**src/rtl/cpu_pkg.sv**
```systemverilog
`default_nettype none
// ============================================================================
//  Module      : cpu_pkg
//  Description : Instruction field positions, opcode class ranges and the
//                decoded-op record shared by the decode stage.
//  Revision    : 1.0 - initial release
// ============================================================================
package cpu_pkg;

    localparam int c_op_msb  = 31;
    localparam int c_op_lsb  = 26;
    localparam int c_rs1_msb = 25;
    localparam int c_rs1_lsb = 21;
    localparam int c_rs2_msb = 20;
    localparam int c_rs2_lsb = 16;
    localparam int c_rd_msb  = 15;
    localparam int c_rd_lsb  = 11;
    localparam int c_imm_msb = 15;
    localparam int c_imm_lsb = 0;

    localparam logic [5:0] c_op_r    = 6'h00;
    localparam logic [5:0] c_op_i_lo = 6'h01;
    localparam logic [5:0] c_op_i_hi = 6'h1F;
    localparam logic [5:0] c_op_s_lo = 6'h20;
    localparam logic [5:0] c_op_s_hi = 6'h2F;

    typedef enum logic [1:0] {
        CLS_R   = 2'd0,
        CLS_I   = 2'd1,
        CLS_S   = 2'd2,
        CLS_NOP = 2'd3
    } op_class_e;

    typedef struct packed {
        logic [5:0]  op;
        logic [4:0]  dest;
        logic        wr_en;
        logic [31:0] opnd1;
        logic [31:0] opnd2;
        logic [31:0] imm;
    } decoded_op_t;

    function automatic op_class_e op_class(input logic [5:0] op);
        if (op == c_op_r)
            return CLS_R;
        else if (op >= c_op_i_lo && op <= c_op_i_hi)
            return CLS_I;
        else if (op >= c_op_s_lo && op <= c_op_s_hi)
            return CLS_S;
        else
            return CLS_NOP;
    endfunction

endpackage
`default_nettype wire

```
**src/rtl/scoreboard.sv**
```systemverilog
`default_nettype none
// ============================================================================
//  Module      : scoreboard
//  Description : 32-entry pending-write vector; a set beats a clear to the
//                same register, and register 0 is never pending.
//  Revision    : 1.0 - initial release
// ============================================================================
module scoreboard (
    input  logic        clk,
    input  logic        rst,
    input  logic        set_en,
    input  logic [4:0]  set_addr,
    input  logic        clr_en,
    input  logic [4:0]  clr_addr,
    output logic [31:0] pending
);

    localparam logic [31:0] c_keep_mask = 32'hFFFF_FFFE;

    logic [31:0] r_pending;
    logic [31:0] w_set_mask;
    logic [31:0] w_clr_mask;

    always_comb begin
        w_set_mask = '0;
        w_clr_mask = '0;
        if (set_en)
            w_set_mask[set_addr] = 1'b1;
        if (clr_en)
            w_clr_mask[clr_addr] = 1'b1;
    end

    always_ff @(posedge clk) begin
        if (rst)
            r_pending <= '0;
        else
            r_pending <= ((r_pending & ~w_clr_mask) | w_set_mask) & c_keep_mask;
    end

    assign pending = r_pending;

endmodule
`default_nettype wire

```
**src/rtl/decode_stage.sv**
```systemverilog
`default_nettype none
// ============================================================================
//  Module      : decode_stage
//  Description : Single-entry decode stage with scoreboard hazard stall.
//                Define DECODE_BYPASS_EN to forward same-cycle writebacks.
//  Revision    : 1.0 - initial release
// ============================================================================
module decode_stage
    import cpu_pkg::*;
(
    input  logic        clk,
    input  logic        rst,
    input  logic        in_valid,
    output logic        in_ready,
    input  logic [31:0] instr,
    output logic [4:0]  rf_src1_addr,
    output logic [4:0]  rf_src2_addr,
    input  logic [31:0] rf_read_data1,
    input  logic [31:0] rf_read_data2,
    input  logic        wb_valid,
    input  logic [4:0]  wb_dest_addr,
    input  logic [31:0] wb_data,
    output logic        out_valid,
    input  logic        out_ready,
    output logic [5:0]  out_op,
    output logic [4:0]  out_dest_addr,
    output logic        out_wr_en,
    output logic [31:0] out_opnd1,
    output logic [31:0] out_opnd2,
    output logic [31:0] out_imm
);

    logic [5:0]  w_op;
    logic [4:0]  w_rs1;
    logic [4:0]  w_rs2;
    logic [4:0]  w_rd;
    logic [15:0] w_imm16;
    op_class_e   w_class;

    logic        w_use1;
    logic        w_use2;
    logic        w_wr_en;
    logic [4:0]  w_dest;
    logic [31:0] w_pending;
    logic        w_fwd1;
    logic        w_fwd2;
    logic        w_hazard;
    logic        w_accept;
    logic [31:0] w_src1_data;
    logic [31:0] w_src2_data;
    decoded_op_t w_dec;

    decoded_op_t r_out;
    logic        r_out_valid;

    assign w_op    = instr[c_op_msb:c_op_lsb];
    assign w_rs1   = instr[c_rs1_msb:c_rs1_lsb];
    assign w_rs2   = instr[c_rs2_msb:c_rs2_lsb];
    assign w_rd    = instr[c_rd_msb:c_rd_lsb];
    assign w_imm16 = instr[c_imm_msb:c_imm_lsb];
    assign w_class = op_class(w_op);

    assign rf_src1_addr = w_rs1;
    assign rf_src2_addr = w_rs2;

    always_comb begin
        w_use1  = 1'b0;
        w_use2  = 1'b0;
        w_wr_en = 1'b0;
        w_dest  = '0;
        unique case (w_class)
            CLS_R: begin
                w_use1  = 1'b1;
                w_use2  = 1'b1;
                w_wr_en = 1'b1;
                w_dest  = w_rd;
            end
            CLS_I: begin
                w_use1  = 1'b1;
                w_wr_en = 1'b1;
                w_dest  = w_rs2;
            end
            CLS_S: begin
                w_use1  = 1'b1;
                w_use2  = 1'b1;
            end
            default: ;
        endcase
    end

`ifdef DECODE_BYPASS_EN
    // A pending source retiring this very cycle is taken straight off the writeback bus.
    assign w_fwd1 = wb_valid && (wb_dest_addr == w_rs1) && w_pending[w_rs1];
    assign w_fwd2 = wb_valid && (wb_dest_addr == w_rs2) && w_pending[w_rs2];
`else
    assign w_fwd1 = 1'b0;
    assign w_fwd2 = 1'b0;
`endif

    // Register 0 never reads pending, so it can never raise a hazard.
    assign w_hazard = (w_use1 && w_pending[w_rs1] && !w_fwd1)
                   || (w_use2 && w_pending[w_rs2] && !w_fwd2)
                   || (w_wr_en && w_pending[w_dest]);

    assign in_ready = !rst && (!r_out_valid || out_ready) && !w_hazard;
    assign w_accept = in_valid && in_ready;

    assign w_src1_data = (!w_use1 || w_rs1 == 5'd0) ? 32'd0 :
                         w_fwd1 ? wb_data : rf_read_data1;
    assign w_src2_data = (!w_use2 || w_rs2 == 5'd0) ? 32'd0 :
                         w_fwd2 ? wb_data : rf_read_data2;

    always_comb begin
        w_dec       = '0;
        w_dec.op    = w_op;
        w_dec.dest  = w_dest;
        w_dec.wr_en = w_wr_en;
        w_dec.opnd1 = w_src1_data;
        w_dec.opnd2 = w_src2_data;
        w_dec.imm   = {{16{w_imm16[15]}}, w_imm16};
    end

    scoreboard u_scoreboard (
        .clk      (clk),
        .rst      (rst),
        .set_en   (w_accept && w_wr_en && (w_dest != 5'd0)),
        .set_addr (w_dest),
        .clr_en   (wb_valid && (wb_dest_addr != 5'd0)),
        .clr_addr (wb_dest_addr),
        .pending  (w_pending)
    );

    always_ff @(posedge clk) begin
        if (rst) begin
            r_out_valid <= 1'b0;
            r_out       <= '0;
        end else if (w_accept) begin
            r_out_valid <= 1'b1;
            r_out       <= w_dec;
        end else if (out_ready) begin
            r_out_valid <= 1'b0;
        end
    end

    assign out_valid     = r_out_valid;
    assign out_op        = r_out.op;
    assign out_dest_addr = r_out.dest;
    assign out_wr_en     = r_out.wr_en;
    assign out_opnd1     = r_out.opnd1;
    assign out_opnd2     = r_out.opnd2;
    assign out_imm       = r_out.imm;

endmodule
`default_nettype wire

```
**config.mk**
```make
export PLATFORM = ihp-sg13g2
export DESIGN_NAME = decode_stage
export DESIGN_NICKNAME = d
export VERILOG_FILES = /design/src/rtl/cpu_pkg.sv /design/src/rtl/scoreboard.sv /design/src/rtl/decode_stage.sv
export SDC_FILE = /design/constraint.sdc
export NUM_CORES = 1
export LEC_CHECK = 0
export ABC_AREA = 1
export BUFFER_PORTS_ARGS = -buffer_cell sg13g2_buf_2
export CAP_MARGIN = 10
export CORE_MARGIN = 24
export CORE_UTILIZATION = 49
export CTS_CLUSTER_SIZE = 5
export DETAILED_ROUTE_END_ITERATION = 8
export GPL_TIMING_DRIVEN = 1
export PLACE_DENSITY = 0.78
export SYNTH_ARGS = -nofsm -noshare
export SYNTH_HDL_FRONTEND = slang
export SYNTH_HIERARCHICAL = 1
export SYNTH_SLANG_ARGS = --single-unit
export TNS_END_PERCENT = 100
```
**constraint.sdc**
```tcl
create_clock -name clk -period 1.9 [get_ports clk]
set_input_delay 0.19 -clock clk [delete_from_list [all_inputs] [get_ports clk]]
set_output_delay 0.19 -clock clk [all_outputs]
set_load 0.03 [all_outputs]
```
**ihp-sg13g2_excerpts/config.mk**
```make
# From ihp-sg13g2/config.mk (excerpt)
# The design's config.mk overrides what is set with ?=.
export DONT_USE_CELLS += \
sg13g2_lgcp_1 \
sg13g2_sighold \
sg13g2_slgcp_1 \
sg13g2_dfrbp_2
export IO_PLACER_V ?= Metal2
export IO_PLACER_H ?= Metal3
export MIN_ROUTING_LAYER    ?= Metal2
export MAX_ROUTING_LAYER    ?= Metal5
```
**ihp-sg13g2_excerpts/tech.lef**
```lef
# From ihp-sg13g2/lef/sg13g2_tech.lef (excerpt)
LAYER Metal1
  TYPE ROUTING ;
  DIRECTION HORIZONTAL ;
  PITCH 0.42 ;
  WIDTH 0.16 ;
END Metal1
LAYER Metal2
  TYPE ROUTING ;
  DIRECTION VERTICAL ;
  PITCH 0.48 ;
  WIDTH 0.20 ;
END Metal2
LAYER Metal3
  TYPE ROUTING ;
  DIRECTION HORIZONTAL ;
  PITCH 0.42 ;
  WIDTH 0.20 ;
END Metal3
LAYER Metal4
  TYPE ROUTING ;
  DIRECTION VERTICAL ;
  PITCH 0.48 ;
  WIDTH 0.20 ;
END Metal4
LAYER Metal5
  TYPE ROUTING ;
  DIRECTION HORIZONTAL ;
  PITCH 0.42 ;
  WIDTH 0.20 ;
END Metal5
# From ihp-sg13g2/lef/sg13g2_stdcell.lef (excerpt)
SITE CoreSite
  CLASS CORE ;
  SIZE 0.48 BY 3.78 ;
END CoreSite
```
**ihp-sg13g2_excerpts/setRC.tcl**
```tcl
# From ihp-sg13g2/setRC.tcl (excerpt)
# Resistance in kohm and capacitance in pF, per um of wire. Final timing uses extracted values instead.
set_layer_rc -layer Metal2 -resistance 2.53519E-03 -capacitance 1.69121E-04
set_layer_rc -layer Metal3 -resistance 1.54329E-03 -capacitance 1.82832E-04
set_layer_rc -layer Metal4 -resistance 6.31424E-04 -capacitance 1.66454E-04
set_layer_rc -layer Metal5 -resistance 6.84051E-04 -capacitance 8.57431E-05
set_wire_rc -signal -resistance 2.07259E-03 -capacitance 1.73072E-04
set_wire_rc -clock -resistance 2.48603E-03 -capacitance 1.44812E-04
```
**ihp-sg13g2_excerpts/cells.lib**
```liberty
/* Parts of the Liberty data used for synthesis and timing (excerpt, values as in the source).
   Cells: for some kinds of gate, the type with the most total area after synthesis of the first
   run. It also covers part of the worst setup path after layout of the first run. Some of that
   path's arcs have their delay table, in full. Further tables are examples, with their first few
   index points only. Everything else is left out. */
/* ihp-sg13g2/lib/sg13g2_stdcell_typ_1p20V_25C.lib */
library (sg13g2_stdcell_typ_1p20V_25C) {
  delay_model : table_lookup;
  capacitive_load_unit (1,pf);
  leakage_power_unit : "1pW";
  time_unit : "1ns";
  voltage_unit : "1V";
  nom_temperature : 25;
  nom_voltage : 1.2;
  operating_conditions (sg13g2_stdcell_typ_1p20V_25C) {
    process : 1;
    temperature : 25;
    voltage : 1.2;
  }
  power_lut_template (POWER_7x7ds1) {
    variable_1 : input_transition_time;
    variable_2 : total_output_net_capacitance;
  }
  lu_table_template (TIMING_DELAY_7x7ds1) {
    variable_1 : input_net_transition;
    variable_2 : total_output_net_capacitance;
  }
  power_lut_template (passive_POWER_7x1ds1) {
    variable_1 : input_transition_time;
  }
  cell (sg13g2_buf_16) {
    area : 45.36;
    pin (X) {
      direction : "output";
      function : "A";
      timing () {
        related_pin : "A";
        timing_sense : positive_unate;
        timing_type : combinational;
        cell_fall (TIMING_DELAY_7x7ds1) {
          index_1 ("0.0186, 0.0966, 0.174, 0.3294, 0.6408, 1.263, 2.5074");
          index_2 ("0.001, 0.3744, 0.624, 1.0368, 1.728, 2.88, 4.8");
          values ( \
            "0.0631229, 0.12956, 0.165312, 0.223308, 0.320019, 0.480939, 0.749005", \
            "0.100157, 0.167888, 0.203552, 0.261638, 0.358405, 0.519348, 0.78702", \
            "0.124746, 0.194519, 0.230303, 0.288416, 0.385101, 0.546034, 0.813954", \
            "0.160312, 0.234926, 0.270804, 0.328902, 0.425571, 0.586231, 0.854067", \
            "0.208986, 0.292811, 0.329244, 0.386726, 0.482565, 0.643289, 0.910704", \
            "0.26891, 0.367907, 0.406347, 0.464199, 0.560185, 0.719694, 0.985989", \
            "0.346639, 0.465055, 0.50836, 0.569306, 0.66554, 0.826143, 1.0922" \
          );
        }
      }
    }
    pin (A) {
      direction : "input";
      capacitance : 0.0170499;
      rise_capacitance : 0.0173358;
      fall_capacitance : 0.016764;
    }
  }
  cell (sg13g2_dfrbpq_1) {
    area : 48.9888;
    cell_leakage_power : 510.516;
    pin (Q) {
      direction : "output";
      function : "IQ";
    }
    pin (CLK) {
      direction : "input";
      capacitance : 0.00276968;
      rise_capacitance : 0.00296935;
      fall_capacitance : 0.00253673;
      internal_power () {
        rise_power (passive_POWER_7x1ds1) {
          index_1 ("0.0186, 0.0966, 0.174");
          values ( \
            "0.0110468, 0.0106605, 0.0106869" \
          );
        }
      }
    }
    pin (D) {
      direction : "input";
      capacitance : 0.00141962;
      rise_capacitance : 0.00140953;
      fall_capacitance : 0.00142972;
    }
    pin (RESET_B) {
      direction : "input";
      capacitance : 0.00508666;
      rise_capacitance : 0.00509659;
      fall_capacitance : 0.00507838;
    }
    ff (IQ,IQN) {
      clear : "RESET_B'";
      clocked_on : "CLK";
      next_state : "D";
    }
  }
  cell (sg13g2_nand2_1) {
    area : 7.2576;
    cell_leakage_power : 81.2456;
    pin (Y) {
      direction : "output";
      function : "!(A*B)";
      internal_power () {
        related_pin : "B";
        rise_power (POWER_7x7ds1) {
          index_1 ("0.0186, 0.0966, 0.174");
          index_2 ("0.001, 0.0234, 0.039");
          values ( \
            "0.00191815, 0.00206323, 0.00203896", \
            "0.00176814, 0.00192937, 0.00193448", \
            "0.00188254, 0.00186873, 0.00190522" \
          );
        }
      }
    }
    pin (A) {
      direction : "input";
      capacitance : 0.00288593;
      rise_capacitance : 0.00292764;
      fall_capacitance : 0.00284422;
    }
    pin (B) {
      direction : "input";
      capacitance : 0.00297812;
      rise_capacitance : 0.00309603;
      fall_capacitance : 0.0028602;
    }
  }
  cell (sg13g2_nand3_1) {
    area : 9.072;
    pin (Y) {
      direction : "output";
      function : "!(A*B*C)";
      timing () {
        related_pin : "B";
        timing_sense : negative_unate;
        timing_type : combinational;
        cell_fall (TIMING_DELAY_7x7ds1) {
          index_1 ("0.0186, 0.0966, 0.174, 0.3294, 0.6408, 1.263, 2.5074");
          index_2 ("0.001, 0.0234, 0.039, 0.0648, 0.108, 0.18, 0.3");
          values ( \
            "0.0533148, 0.188643, 0.281644, 0.435409, 0.692412, 1.12095, 1.83511", \
            "0.0793009, 0.223065, 0.316535, 0.470481, 0.727995, 1.15692, 1.87092", \
            "0.0964369, 0.254611, 0.349713, 0.504202, 0.761771, 1.19054, 1.9057", \
            "0.119542, 0.308527, 0.411013, 0.569884, 0.82877, 1.25777, 1.97299", \
            "0.151558, 0.395689, 0.514605, 0.689952, 0.960926, 1.39386, 2.10871", \
            "0.19783, 0.52577, 0.675432, 0.886294, 1.19177, 1.65365, 2.38264", \
            "0.268195, 0.709684, 0.911292, 1.18024, 1.55747, 2.09096, 2.88425" \
          );
        }
      }
    }
    pin (A) {
      direction : "input";
      capacitance : 0.00287977;
      rise_capacitance : 0.00291574;
      fall_capacitance : 0.0028438;
    }
    pin (B) {
      direction : "input";
      capacitance : 0.00300949;
      rise_capacitance : 0.00311491;
      fall_capacitance : 0.00290407;
    }
    pin (C) {
      direction : "input";
      capacitance : 0.00297917;
      rise_capacitance : 0.00310025;
      fall_capacitance : 0.00285809;
    }
  }
  cell (sg13g2_nor2_2) {
    area : 10.8864;
    cell_leakage_power : 165.861;
    pin (Y) {
      direction : "output";
      function : "!(A+B)";
      timing () {
        related_pin : "A";
        timing_sense : negative_unate;
        timing_type : combinational;
        cell_rise (TIMING_DELAY_7x7ds1) {
          index_1 ("0.0186, 0.0966, 0.174, 0.3294, 0.6408, 1.263, 2.5074");
          index_2 ("0.001, 0.0234, 0.039, 0.0648, 0.108, 0.18, 0.3");
          values ( \
            "0.0393946, 0.106203, 0.15156, 0.226241, 0.351065, 0.55913, 0.905332", \
            "0.0627281, 0.136898, 0.183051, 0.258155, 0.383367, 0.591488, 0.938075", \
            "0.0745904, 0.16073, 0.209575, 0.286174, 0.411712, 0.620061, 0.966714", \
            "0.0886413, 0.198483, 0.254663, 0.338018, 0.468399, 0.678387, 1.02547", \
            "0.103554, 0.253653, 0.325128, 0.424193, 0.570256, 0.792368, 1.14477", \
            "0.12346, 0.326083, 0.422011, 0.551189, 0.728166, 0.984079, 1.36435", \
            "0.151259, 0.4223, 0.551574, 0.725507, 0.961217, 1.27751, 1.72753" \
          );
        }
      }
    }
    pin (A) {
      direction : "input";
      capacitance : 0.00580332;
      rise_capacitance : 0.0057576;
      fall_capacitance : 0.00584904;
    }
    pin (B) {
      direction : "input";
      capacitance : 0.00560432;
      rise_capacitance : 0.00575112;
      fall_capacitance : 0.00545751;
    }
  }
}
```
[Cells and area after synthesis of the first run, for the excerpt's cell types]
Cells by type
  dfrbpq_1: count 124, area 6074.6 um^2
  nand2_1: count 276, area 2003.1 um^2
  nor2_2: count 172, area 1872.5 um^2
  nand3_1: count 73, area 662.3 um^2
  buf_16: count 9, area 408.2 um^2
  other types (24): count 459, area 4162.2 um^2
  all cells: count 1113, area 15182.8 um^2

[Slew, load and delay along the final worst setup path of the first run]
With extracted wires. A load is pins plus wire; the timer also models wire resistance, so a delay can differ from the table's value at that load.
Start of the path
  path kind: input to output
  input arrival: 0.1900 ns
Arcs
  buf_2: pins A->X, edge in and out fall->fall, input wire delay 0.0000 ns, input slew 0.0001 ns, fanout 2, output load 0.0153 pF, arc delay 0.0715 ns, arrival at the output 0.2616 ns
  nor2_2: pins A->Y, edge in and out fall->rise, input wire delay 0.0002 ns, input slew 0.0349 ns, fanout 1, output load 0.0069 pF, arc delay 0.0622 ns, arrival at the output 0.3240 ns
  nand3_1: pins A->Y, edge in and out rise->fall, input wire delay 0.0001 ns, input slew 0.0471 ns, fanout 1, output load 0.0133 pF, arc delay 0.1302 ns, arrival at the output 0.4542 ns
  buf_8: pins A->X, edge in and out fall->fall, input wire delay 0.0003 ns, input slew 0.1309 ns, fanout 6, output load 0.0429 pF, arc delay 0.1262 ns, arrival at the output 0.5807 ns
  nand3_1: pins A->Y, edge in and out fall->rise, input wire delay 0.0004 ns, input slew 0.0342 ns, fanout 2, output load 0.0105 pF, arc delay 0.0591 ns, arrival at the output 0.6402 ns
  nand2_2: pins B->Y, edge in and out rise->fall, input wire delay 0.0000 ns, input slew 0.0679 ns, fanout 3, output load 0.0269 pF, arc delay 0.1094 ns, arrival at the output 0.7496 ns
  buf_8: pins A->X, edge in and out fall->fall, input wire delay 0.0002 ns, input slew 0.0922 ns, fanout 7, output load 0.0336 pF, arc delay 0.1096 ns, arrival at the output 0.8595 ns
  nand2_1: pins A->Y, edge in and out fall->rise, input wire delay 0.0003 ns, input slew 0.0296 ns, fanout 1, output load 0.0041 pF, arc delay 0.0349 ns, arrival at the output 0.8947 ns
  nand3_1: pins A->Y, edge in and out rise->fall, input wire delay 0.0000 ns, input slew 0.0338 ns, fanout 1, output load 0.0052 pF, arc delay 0.0751 ns, arrival at the output 0.9699 ns
  nand3_1: pins B->Y, edge in and out fall->rise, input wire delay 0.0000 ns, input slew 0.0678 ns, fanout 1, output load 0.0044 pF, arc delay 0.0580 ns, arrival at the output 1.0279 ns
  nand3_1: pins B->Y, edge in and out rise->fall, input wire delay 0.0000 ns, input slew 0.0434 ns, fanout 1, output load 0.0073 pF, arc delay 0.1006 ns, arrival at the output 1.1285 ns
  nand2_1: pins B->Y, edge in and out fall->rise, input wire delay 0.0001 ns, input slew 0.0851 ns, fanout 2, output load 0.0068 pF, arc delay 0.0687 ns, arrival at the output 1.1974 ns
  nand3_1: pins B->Y, edge in and out rise->fall, input wire delay 0.0001 ns, input slew 0.0514 ns, fanout 2, output load 0.0097 pF, arc delay 0.1182 ns, arrival at the output 1.3156 ns
  buf_2: pins A->X, edge in and out fall->fall, input wire delay 0.0001 ns, input slew 0.1028 ns, fanout 2, output load 0.0123 pF, arc delay 0.1148 ns, arrival at the output 1.4305 ns
  buf_8: pins A->X, edge in and out fall->fall, input wire delay 0.0001 ns, input slew 0.0335 ns, fanout 4, output load 0.0413 pF, arc delay 0.0839 ns, arrival at the output 1.5145 ns
  buf_16: pins A->X, edge in and out fall->fall, input wire delay 0.0015 ns, input slew 0.0304 ns, fanout 7, output load 0.0301 pF, arc delay 0.0739 ns, arrival at the output 1.5899 ns
  nand2_2: pins A->Y, edge in and out fall->rise, input wire delay 0.0002 ns, input slew 0.0218 ns, fanout 1, output load 0.0106 pF, arc delay 0.0353 ns, arrival at the output 1.6254 ns
  inv_2: pins A->Y, edge in and out rise->fall, input wire delay 0.0002 ns, input slew 0.0365 ns, fanout 1, output load 0.0116 pF, arc delay 0.0352 ns, arrival at the output 1.6608 ns
  buf_8: pins A->X, edge in and out fall->fall, input wire delay 0.0001 ns, input slew 0.0259 ns, fanout 1, output load 0.0343 pF, arc delay 0.0781 ns, arrival at the output 1.7390 ns
At the end point
  data arrival time: 1.7395 ns
  data required time: 1.7100 ns
  setup slack: -0.0295 ns

==> impl_metrics.env, run 1 <==
export IMPL_drv_fanout=1
export IMPL_vias=9089
export IMPL_syn_avg_cell_area_sq_um=13.6
export IMPL_cts_tree="done"
export IMPL_p_leak_nw=710
export IMPL_yosysWarnings=4
export IMPL_wl_metal2_um=21200
export IMPL_cp_endpoint="in_ready"
export IMPL_power_density_nw_per_um2=400
export IMPL_rows=45
export IMPL_r2r_cells=18
export IMPL_dieArea_sq_um=50200
export IMPL_clockBufferDepth=3
export IMPL_clk_pin_slew_worst_paths_ns=0.02
export IMPL_finClkSkew_ns=0.00961
export IMPL_clkSinkCount=124
export IMPL_drt_initial_drc_count=521
export IMPL_synth_cells=1113
export IMPL_crit_arrival_ns=1.74
export IMPL_fillers=1336
export IMPL_path_max_fanout=7
export IMPL_grt_pass1_vias=8831
export IMPL_path_class="in2out"
export IMPL_grt_util_all_layers_pct=10.3
export IMPL_outcome="finished with violations"
export IMPL_nets=1758
export IMPL_reg2reg_slack_ns=0.03
export IMPL_htree_levels=5
export IMPL_timing_final_ws_setup_ns=-0.0295
export IMPL_highest_layer="Metal5"
export IMPL_power_mw=8.67
export IMPL_fmax_mhz=518
export IMPL_dp_hpwl_um=31600
export IMPL_hold_viol_final=0
export IMPL_period_share_pct=102
export IMPL_start_util_pct=50.8
export IMPL_syn_area_sq_um=15200
export IMPL_core_area_sq_um=29900
export IMPL_drt_total_wl_um=42200
export IMPL_crit_path_end_kind="primary output"
export IMPL_cts_made_buffers=49
export IMPL_max_slew_worst_pin_slew_ns=0.316
export IMPL_insertion_delay_ns=0.37
export IMPL_grt_pass1_wl_um=60500
export IMPL_finalWeightedCongestion=0.613
export IMPL_synth_cell_type_count=29
export IMPL_reg2reg_to="u_scoreboard/pending[7]"
export IMPL_wl_metal4_um=2710
export IMPL_areaGrowthSynthToFinish_pct=42.7
export IMPL_fin_crit_ns=1.93
export IMPL_wl_metal3_um=18300
export IMPL_n_tap_cell=0
export IMPL_cp_data_required_time_ns=1.71
export IMPL_root_buffer="buf_8"
export IMPL_grt_max_degree=17
export IMPL_violations="max-fanout violations, negative setup slack"
export IMPL_grt_overflow_total=0
export IMPL_whs_ns=0.0698
export IMPL_yosysSeqAreaShare_pct=40.0
export IMPL_die_h_um=224
export IMPL_finalSetupTns_ns=-0.0295
export IMPL_die_w_um=224
export IMPL_hold_path_class="in2reg"
export IMPL_critPathLaunchType="input port"
export IMPL_setup_violations=1
export IMPL_drive_gt1_share_pct=40.0
export IMPL_drc=0
export IMPL_yosys_register_bits=124
export IMPL_rsz0062_at_grt="yes"
export IMPL_antenna_found_initial=0
export IMPL_ir_drop_uv=11500
export IMPL_wl_per_cell_um=26.0
export IMPL_slew_violations=0
export IMPL_slew_headroom_pct=87.4
export IMPL_timing_rr_start="u_scoreboard/pending[6]"
export IMPL_n_antenna_cell=0
export IMPL_io_pins=258
export IMPL_dr_pass1_iters=5
export IMPL_via_per_inst=5.60
export IMPL_drv_cap=0
export IMPL_critPathLaunch="instr[27]"
export IMPL_io_buffer_count=225
export IMPL_antenna_left=0
placed cells by master (no fill, tap or decap), types with 2 or more instances in the layout:
cell type and n:
a21oi_1 38, nand2_1 241, a22oi_1 2, nand4_1 86, tiehi 124, dlygate4sd3_1 8
nor2_1 20, inv_4 2, nor3_1 5, dfrbpq_1 120, nor2_2 181, inv_1 75
a21oi_2 28, buf_8 54, nand2b_1 3, inv_2 14, nand3_1 73, buf_4 2
nor2b_2 4, o21ai_1 28, nor3_2 11, nor2b_1 9, buf_1 135, buf_16 41
buf_2 248, dfrbpq_2 4, nand2_2 57, nand3b_1 4
synthesized netlist by cell type:
master         instances  area share [%]
buf_2                 17             1.0
a21oi_1               66             3.9
nor4_1                 1           0.072
buf_1                 62             3.0
nor2_2               172              12
nand3b_1               4            0.33
dfrbpq_1             124              40
nand4_1               86             6.2
nand3_1               73             4.4
a22oi_1                2            0.14
buf_16                 9             2.7
nand2_2               22             1.6
nor2_1                29             1.4
o21ai_1               28             1.7
nor3_2                11             1.2
nand2b_1               3            0.18
a221oi_1               1           0.096
tielo                  1           0.048
inv_1                 81             2.9
nor2b_1               13            0.78
inv_8                  1            0.12
dlygate4sd1_1          2            0.19
nand2_1              276              13
inv_16                 1            0.23
inv_2                  6            0.29
nor3_1                 5            0.30
buf_8                  5            0.78
tiehi                  2           0.096
buf_4                 10            0.96
worst min path at each step:
| stage | startpoint | depth (start not counted) | endpoint | slack, ns |
|---|---|---|---|---|
| 2_1_floorplan | rst | 1 | out_valid | 0.24 |
| 3_3_place_gp | u_scoreboard/pending[25] | 2 | u_scoreboard/pending[25] | 0.29 |
| 3_5_place_dp | u_scoreboard/pending[25] | 2 | u_scoreboard/pending[25] | 0.30 |
| 4_1_cts | rf_read_data1[23] | 3 | out_opnd1[23] | 0.003 |
| 5_1_grt | out_ready | 4 | out_valid | 0.06 |
| 6_report | out_ready | 4 | out_valid | 0.07 |
critical path, stage by stage:
cell and delay (ns):
buf_2 0.07, nor2_2 0.06, nand3_1 0.13, buf_8 0.13
nand3_1 0.06, nand2_2 0.11, buf_8 0.11, nand2_1 0.03
nand3_1 0.08, nand3_1 0.06, nand3_1 0.10, nand2_1 0.07
nand3_1 0.12, buf_2 0.11, buf_8 0.08, buf_16 0.07
nand2_2 0.04, inv_2 0.04, buf_8 0.08
flip-flops by register name (all words and copies together), names as in the netlist:
name,cells
out_imm,16
out_op,6
u_scoreboard/pending,31
out_valid,1
out_dest_addr,5
out_opnd2,32
out_opnd1,32
out_wr_en,1
metal layers:
layer | up-vias | global-route usage [%]
Metal1 | 4570 | -
Metal2 | 4114 | 24.9
Metal3 | 403 | 16.6
Metal4 | 2 | 0.862
Metal5 | - | 0
where the power goes:
group | internal [mW] | switching, mW | total [mW]
Combinational | 0.574 | 0.788 | 1.36
Sequential | 3.72 | 0.0620 | 3.78
Clock | 2.50 | 1.03 | 3.53
Total | 6.79 | 1.88 | 8.67
what timing repair did:
item	in CTS	in global routing
hold buffers	6	2
setup endpoints to repair	1	123
setup buffers	6	30
resized for setup	9	144
endpoints found under the hold margin	6	2
pin swaps	6	141
cell type report:
| type | instances | area [sq um] | share of cell area [%] |
|---|---|---|---|
| multi-input cells | 792 | 7570 | 34.9 |
| flip-flops and latches | 124 | 6080 | 28.1 |
| repair buffers | 439 | 5020 | 23.2 |
| clock buffers | 49 | 1500 | 6.94 |
| tie cells | 125 | 907 | 4.19 |
| inverters | 89 | 562 | 2.60 |
| clock inverters | 4 | 21.8 | 0.100 |
cell families after synthesis:
group / synth area share (%)
AND/OR/NAND/NOR: 41.9
flip-flops: 40.0
buffers and inverters: 12.1
other: 0.143
AO/OA/AOI/OAI: 5.86
through the flow:
stage | cell area, sq um | instances | utilization, % | setup slack [ns]
2_1_floorplan | 16100 | 1235 | - | -0.106
6_report | 21700 | 1622 | 72.5 | -0.0295
4_1_cts | 20400 | 1594 | 68.2 | -0.0290
5_1_grt | 21700 | 1622 | 72.5 | -0.164
3_3_place_gp | 18700 | 1530 | 62.5 | -0.118
3_5_place_dp | 18700 | 1530 | 62.5 | -0.191
Note: power is estimated with default switching activity, not from simulation.
==> inputs of run 2 (changes only) <==
CORE_UTILIZATION = 55   (was 49)
PLACE_DENSITY = 0.83   (was 0.78)
clock period = 1.93 ns   (was 1.9 ns; I/O delays follow)
==> impl_metrics.env, run 2 (synthesis results as in run 1) <==
export IMPL_outcome="finished with violations"
export IMPL_violations="max-fanout violations"
export IMPL_path_max_fanout=8
export IMPL_multi_input_area_sq_um=7260
export IMPL_finClkSkew_ns=0.00995
export IMPL_layout_commonest_cell="nand2_1"
export IMPL_fin_crit_ns=1.84
export IMPL_dp_hpwl_um=30900
export IMPL_power_density_nw_per_um2=413
export IMPL_drt_initial_drc_count=596
export IMPL_grt_util_all_layers_pct=11.1
export IMPL_insertion_delay_ns=0.37
export IMPL_drv_cap=0
export IMPL_hold_path_class="in2reg"
export IMPL_antenna_found_initial=0
export IMPL_drt_total_wl_um=39500
export IMPL_period_share_pct=95.4
export IMPL_crit_arrival_ns=1.65
export IMPL_ir_drop_uv=11300
export IMPL_path_class="in2out"
export IMPL_drive_gt1_share_pct=36.0
export IMPL_cp_data_required_time_ns=1.74
export IMPL_p_leak_nw=564
export IMPL_ff_latch_area_sq_um=6090
export IMPL_slew_headroom_pct=76.6
export IMPL_grt_pass1_wl_um=58800
export IMPL_grt_overflow_total=0
export IMPL_hold_viol_final=0
export IMPL_finalSetupTns_ns=0
export IMPL_vias=8776
export IMPL_wl_per_cell_um=24.9
export IMPL_n_antenna_cell=0
export IMPL_die_h_um=214
export IMPL_clockBufferDepth=3
export IMPL_grt_pass1_vias=8567
export IMPL_antenna_left=0
export IMPL_drv_fanout=1
export IMPL_io_pins=258
export IMPL_slew_violations=0
export IMPL_finalWeightedCongestion=0.567
export IMPL_n_tap_cell=0
export IMPL_rows=43
export IMPL_core_area_sq_um=27000
export IMPL_clk_pin_slew_worst_paths_ns=0.02
export IMPL_max_slew_worst_pin_slew_ns=0.587
export IMPL_critPathLaunchType="input port"
export IMPL_areaGrowthSynthToFinish_pct=34.2
export IMPL_final_util_pct=75.5
export IMPL_crit_path_end_kind="primary output"
export IMPL_cts_tree="done"
export IMPL_dieArea_sq_um=45900
export IMPL_power_mw=8.40
export IMPL_htree_levels=5
export IMPL_timing_final_ws_setup_ns=0.0890
export IMPL_fmax_mhz=543
export IMPL_io_buffer_count=225
export IMPL_fillers=1240
export IMPL_via_per_inst=5.52
export IMPL_layout_common_cells="273 x nand2_1, 247 x buf_2, 172 x nor2_2, 124 x tiehi, 121 x buf_1"
export IMPL_grt_max_degree=17
export IMPL_drc=0
export IMPL_dr_pass1_iters=5
export IMPL_nets=1726
export IMPL_cts_made_buffers=49
export IMPL_dp_worst_setup_slack_ns=-0.165
export IMPL_clkSinkCount=124
export IMPL_setup_violations=0
export IMPL_die_w_um=214
export IMPL_start_util_pct=56.2
export IMPL_root_buffer="buf_8"
## run 2: cell count changes in the layout (fill, tap and decap cells not counted), moves of 5 or more
cell           previous run  this run
a21oi_1                  38        65
buf_4                     2         7
buf_8                    54        59
a21oi_2                  28         1
nand2_1                 241       273
dlygate4sd3_1             8         3
nor2_1                   20        29
inv_2                    14        21
inv_1                    75        69
buf_16                   41        19
nand2_2                  57        25
nor2_2                  181       172
buf_1                   135       121
## run 2: final cells by class
cell class | count | area share, %
Tie cell | 125 | 4.45
Sequential cell | 124 | 29.9
Timing Repair Buffer | 407 | 19.7
Multi-Input combinational cell | 792 | 35.6
Clock buffer | 49 | 7.38
Clock inverter | 4 | 0.107
Inverter | 89 | 2.80
## run 2: power by group
part,internal (mW),total [mW],switching (mW)
Sequential,3.66,3.72,0.0587
Combinational,0.473,1.21,0.734
Clock,2.46,3.48,1.02
Total,6.59,8.40,1.81
## run 2: worst paths after layout
check,from,end,slack (ns),cells after the start
min,rf_read_data1[23],out_opnd1[23],0.02,3
max,instr[29],in_ready,0.09,19
max reg2reg,u_scoreboard/pending[13],u_scoreboard/pending[25],0.15,18
min reg2reg,out_opnd2[29],out_opnd2[29],0.31,2
## run 2: per-layer routing
layer | share of wire, % | up-vias | wire, um | GRT usage [%]
Metal3 | 44 | 325 | 17400 | 17.5
Metal2 | 51 | 3950 | 20300 | 27.8
Metal5 | 0.091 | - | 36 | 0
Metal4 | 4.5 | 2 | 1770 | 0.330
Metal1 | - | 4499 | - | -
## run 2: timing repair
action | in CTS | in global routing
endpoints found under the hold margin | 4 | 0
hold buffers | 3 | 0
setup buffers | 0 | 15
endpoints found under the setup margin | 1 | 14
gates resized for setup | 1 | 37
pin swaps | 0 | 20
## run 2: worst max-delay path: stages
cell,delay [ns]
buf_2,0.07
nor2_2,0.05
nand3_1,0.14
buf_1,0.11
nand3_1,0.07
nand2_2,0.14
buf_1,0.11
nand2_1,0.04
nand3_1,0.07
nand3_1,0.05
nand2_1,0.06
nor2b_1,0.07
nand2_1,0.07
nand3_1,0.05
buf_2,0.10
buf_8,0.09
nand2_2,0.06
inv_2,0.04
buf_8,0.08
## run 2: per-stage QoR
stage / instances / hold WS [ns] / instance area [sq um]
floorplan: 1235 / 0.246 / 16100
global placement: 1518 / 0.290 / 18600
finish: 1590 / 0.0181 / 20400
detailed placement: 1519 / 0.295 / 18600
CTS: 1575 / 0.00520 / 20100
global route: 1590 / 0.00176 / 20400
==> inputs of run 3 (changes only) <==
PLACE_DENSITY = 0.88   (was 0.83)
==> impl_metrics.env, run 3 (synthesis results as in run 1) <==
export IMPL_drt_initial_drc_count=746
export IMPL_hold_viol_final=0
export IMPL_io_pins=258
export IMPL_drv_fanout=1
export IMPL_n_tap_cell=0
export IMPL_grt_pass1_wl_um=61400
export IMPL_die_w_um=214
export IMPL_insertion_delay_ns=0.37
export IMPL_timing_rr_start="u_scoreboard/pending[9]"
export IMPL_rows=43
export IMPL_clk_pin_slew_worst_paths_ns=0.02
export IMPL_min_from="rf_read_data2[11]"
export IMPL_cts_made_buffers=49
export IMPL_layout_common_cells="274 x nand2_1, 239 x buf_2, 173 x nor2_2, 139 x buf_1, 124 x tiehi"
export IMPL_grt_pass1_vias=8745
export IMPL_grt_util_all_layers_pct=11.7
export IMPL_rsz0062_at_grt="yes"
export IMPL_io_buffer_count=225
export IMPL_p_leak_nw=569
export IMPL_crit_path_end_kind="primary output"
export IMPL_reg2reg_to="u_scoreboard/pending[16]"
export IMPL_max_slew_worst_pin_slew_ns=0.436
export IMPL_htree_levels=5
export IMPL_fmax_mhz=512
export IMPL_combinationalPowerShare_pct=14.8
export IMPL_finClkSkew_ns=0.00728
export IMPL_dp_worst_setup_slack_ns=-0.146
export IMPL_ir_drop_uv=9610
export IMPL_r2r_cells=17
export IMPL_die_h_um=214
export IMPL_wl_per_cell_um=26.4
export IMPL_hold_path_class="in2reg"
export IMPL_clockPowerShare_pct=41.2
export IMPL_p_int_mw=6.62
export IMPL_antenna_found_initial=0
export IMPL_clockBufferDepth=3
export IMPL_vias=9152
export IMPL_critPathLaunchType="input port"
export IMPL_areaGrowthSynthToFinish_pct=35.8
export IMPL_critPathTopFamily="simple AND/OR/NAND/NOR gates"
export IMPL_finalWeightedCongestion=0.597
export IMPL_antenna_left=0
export IMPL_ff_latch_area_sq_um=6100
export IMPL_multi_input_area_sq_um=7270
export IMPL_dp_hpwl_um=32200
export IMPL_path_class="in2out"
export IMPL_root_buffer="buf_8"
export IMPL_cts_tree="done"
export IMPL_via_per_inst=5.70
export IMPL_slew_headroom_pct=82.6
export IMPL_n_antenna_cell=0
export IMPL_finalSetupTns_ns=-0.0228
export IMPL_fillers=1159
export IMPL_max_stage_delay_ns=0.13
export IMPL_period_share_pct=101
export IMPL_clkSinkCount=124
export IMPL_violations="max-fanout violations, negative setup slack"
export IMPL_grt_max_degree=17
export IMPL_path_cells="buf_16 -> nor2_2 -> nand3_1 -> buf_8 -> nand3_1 -> nand2_2 -> buf_8 -> nand2b_1 -> nand3_1 -> nand2_1 -> nand2_1 -> nand2_1 -> nor2_1 -> nand2_1 -> nand3_1 -> buf_2 -> buf_8 -> buf_16 -> nand2_2 -> inv_2 -> buf_8"
export IMPL_nets=1742
export IMPL_start_util_pct=56.2
export IMPL_drv_cap=0
export IMPL_drive_gt1_share_pct=36.2
export IMPL_slew_violations=0
export IMPL_seq_power_share_pct=44.1
export IMPL_timing_final_ws_setup_ns=-0.0228
export IMPL_path_max_fanout=7
export IMPL_layout_commonest_cell="nand2_1"
export IMPL_power_density_nw_per_um2=410
export IMPL_fin_crit_ns=1.95
export IMPL_dr_pass1_iters=5
export IMPL_grt_overflow_total=0
export IMPL_power_switching_mw=1.84
export IMPL_crit_arrival_ns=1.76
export IMPL_outcome="finished with violations"
export IMPL_cp_data_required_time_ns=1.74
export IMPL_dieArea_sq_um=45900
export IMPL_reg2reg_slack_ns=0.13
export IMPL_crit_slowest_cell="nand3_1"
export IMPL_core_area_sq_um=27000
export IMPL_drc=0
export IMPL_critPathBufInv=8
export IMPL_switching_share_pct=21.8
export IMPL_whs_endpoint="out_opnd2[11]"
export IMPL_drt_total_wl_um=42300
export IMPL_setup_violations=1
export IMPL_holdPathStages=3
run 3: cell types whose count changed in the layout (fill, tap and decap cells not counted), moves of 2 or more:
cell,previous run,this run
dfrbpq_2,8,15
a21oi_2,1,3
buf_1,121,139
inv_4,1,4
a21oi_1,65,63
buf_4,7,12
inv_2,21,19
buf_16,19,21
dfrbpq_1,116,109
buf_2,247,239
run 3: through the flow:
step                      instances  power (mW)  util (%)  cell area [sq um]  hold slack, ns
after CTS                      1585        8.40      74.8              20200         0.00225
after global placement         1527        4.86      68.6              18500           0.275
after floorplan                1235        4.51         -              16100           0.246
after global routing           1606        8.70      76.4              20600         0.00104
final                          1606        8.46      76.4              20600          0.0155
after detailed placement       1527        4.90      68.6              18500           0.288
run 3: power by group through the flow:
stage               Clock [mW]  Sequential [mW]  Combinational (mW)
detailed placement           0             3.75                1.15
global placement             0             3.74                1.12
CTS                       3.49             3.73                1.18
global route              3.63             3.74                1.34
finish                    3.48             3.73                1.25
floorplan                    0             3.86               0.646
run 3: final cells by class:
cell class	instances	area share [%]
multi-input cells	792	35.3
flip-flops and latches	124	29.6
tie cells	125	4.40
clock buffers	49	7.30
repair buffers	423	20.5
inverters	89	2.83
clock inverters	4	0.106
run 3: worst max path at each step:
stage / startpoint / endpoint / slack, ns / depth (start not counted)
after floorplan: instr[27] / u_scoreboard/pending[15] / -0.08 / 24
after global placement: instr[27] / out_imm[10] / -0.06 / 20
after detailed placement: instr[27] / out_opnd2[4] / -0.15 / 20
after CTS: u_scoreboard/pending[14] / in_ready / 0.002 / 15
after global routing: instr[28] / in_ready / -0.15 / 20
final: instr[28] / in_ready / -0.02 / 21
run 3: worst reg2reg max path: cells and delay by family (launching register included):
kind            cells  stage delay (ns)
buf+inv             4             0.33
simple gates        9             0.77
compound gates      4             0.34
flops               1             0.21
run 3: routing by layer:
layer | vias to the layer above | wire length (um) | global-route usage (%)
Metal5 | - | 62 | 0
Metal4 | 14 | 3240 | 0.932
Metal1 | 4531 | - | -
Metal3 | 473 | 17700 | 17.5
Metal2 | 4134 | 21400 | 29.8
run 3: what timing repair did:
| action | in CTS | in global routing |
|---|---|---|
| hold endpoints to repair | 4 | 0 |
| pin swaps | 4 | 24 |
| setup buffers | 3 | 22 |
| hold buffers | 2 | 0 |
| gates resized for setup | 25 | 43 |
| setup endpoints to repair | 1 | 11 |
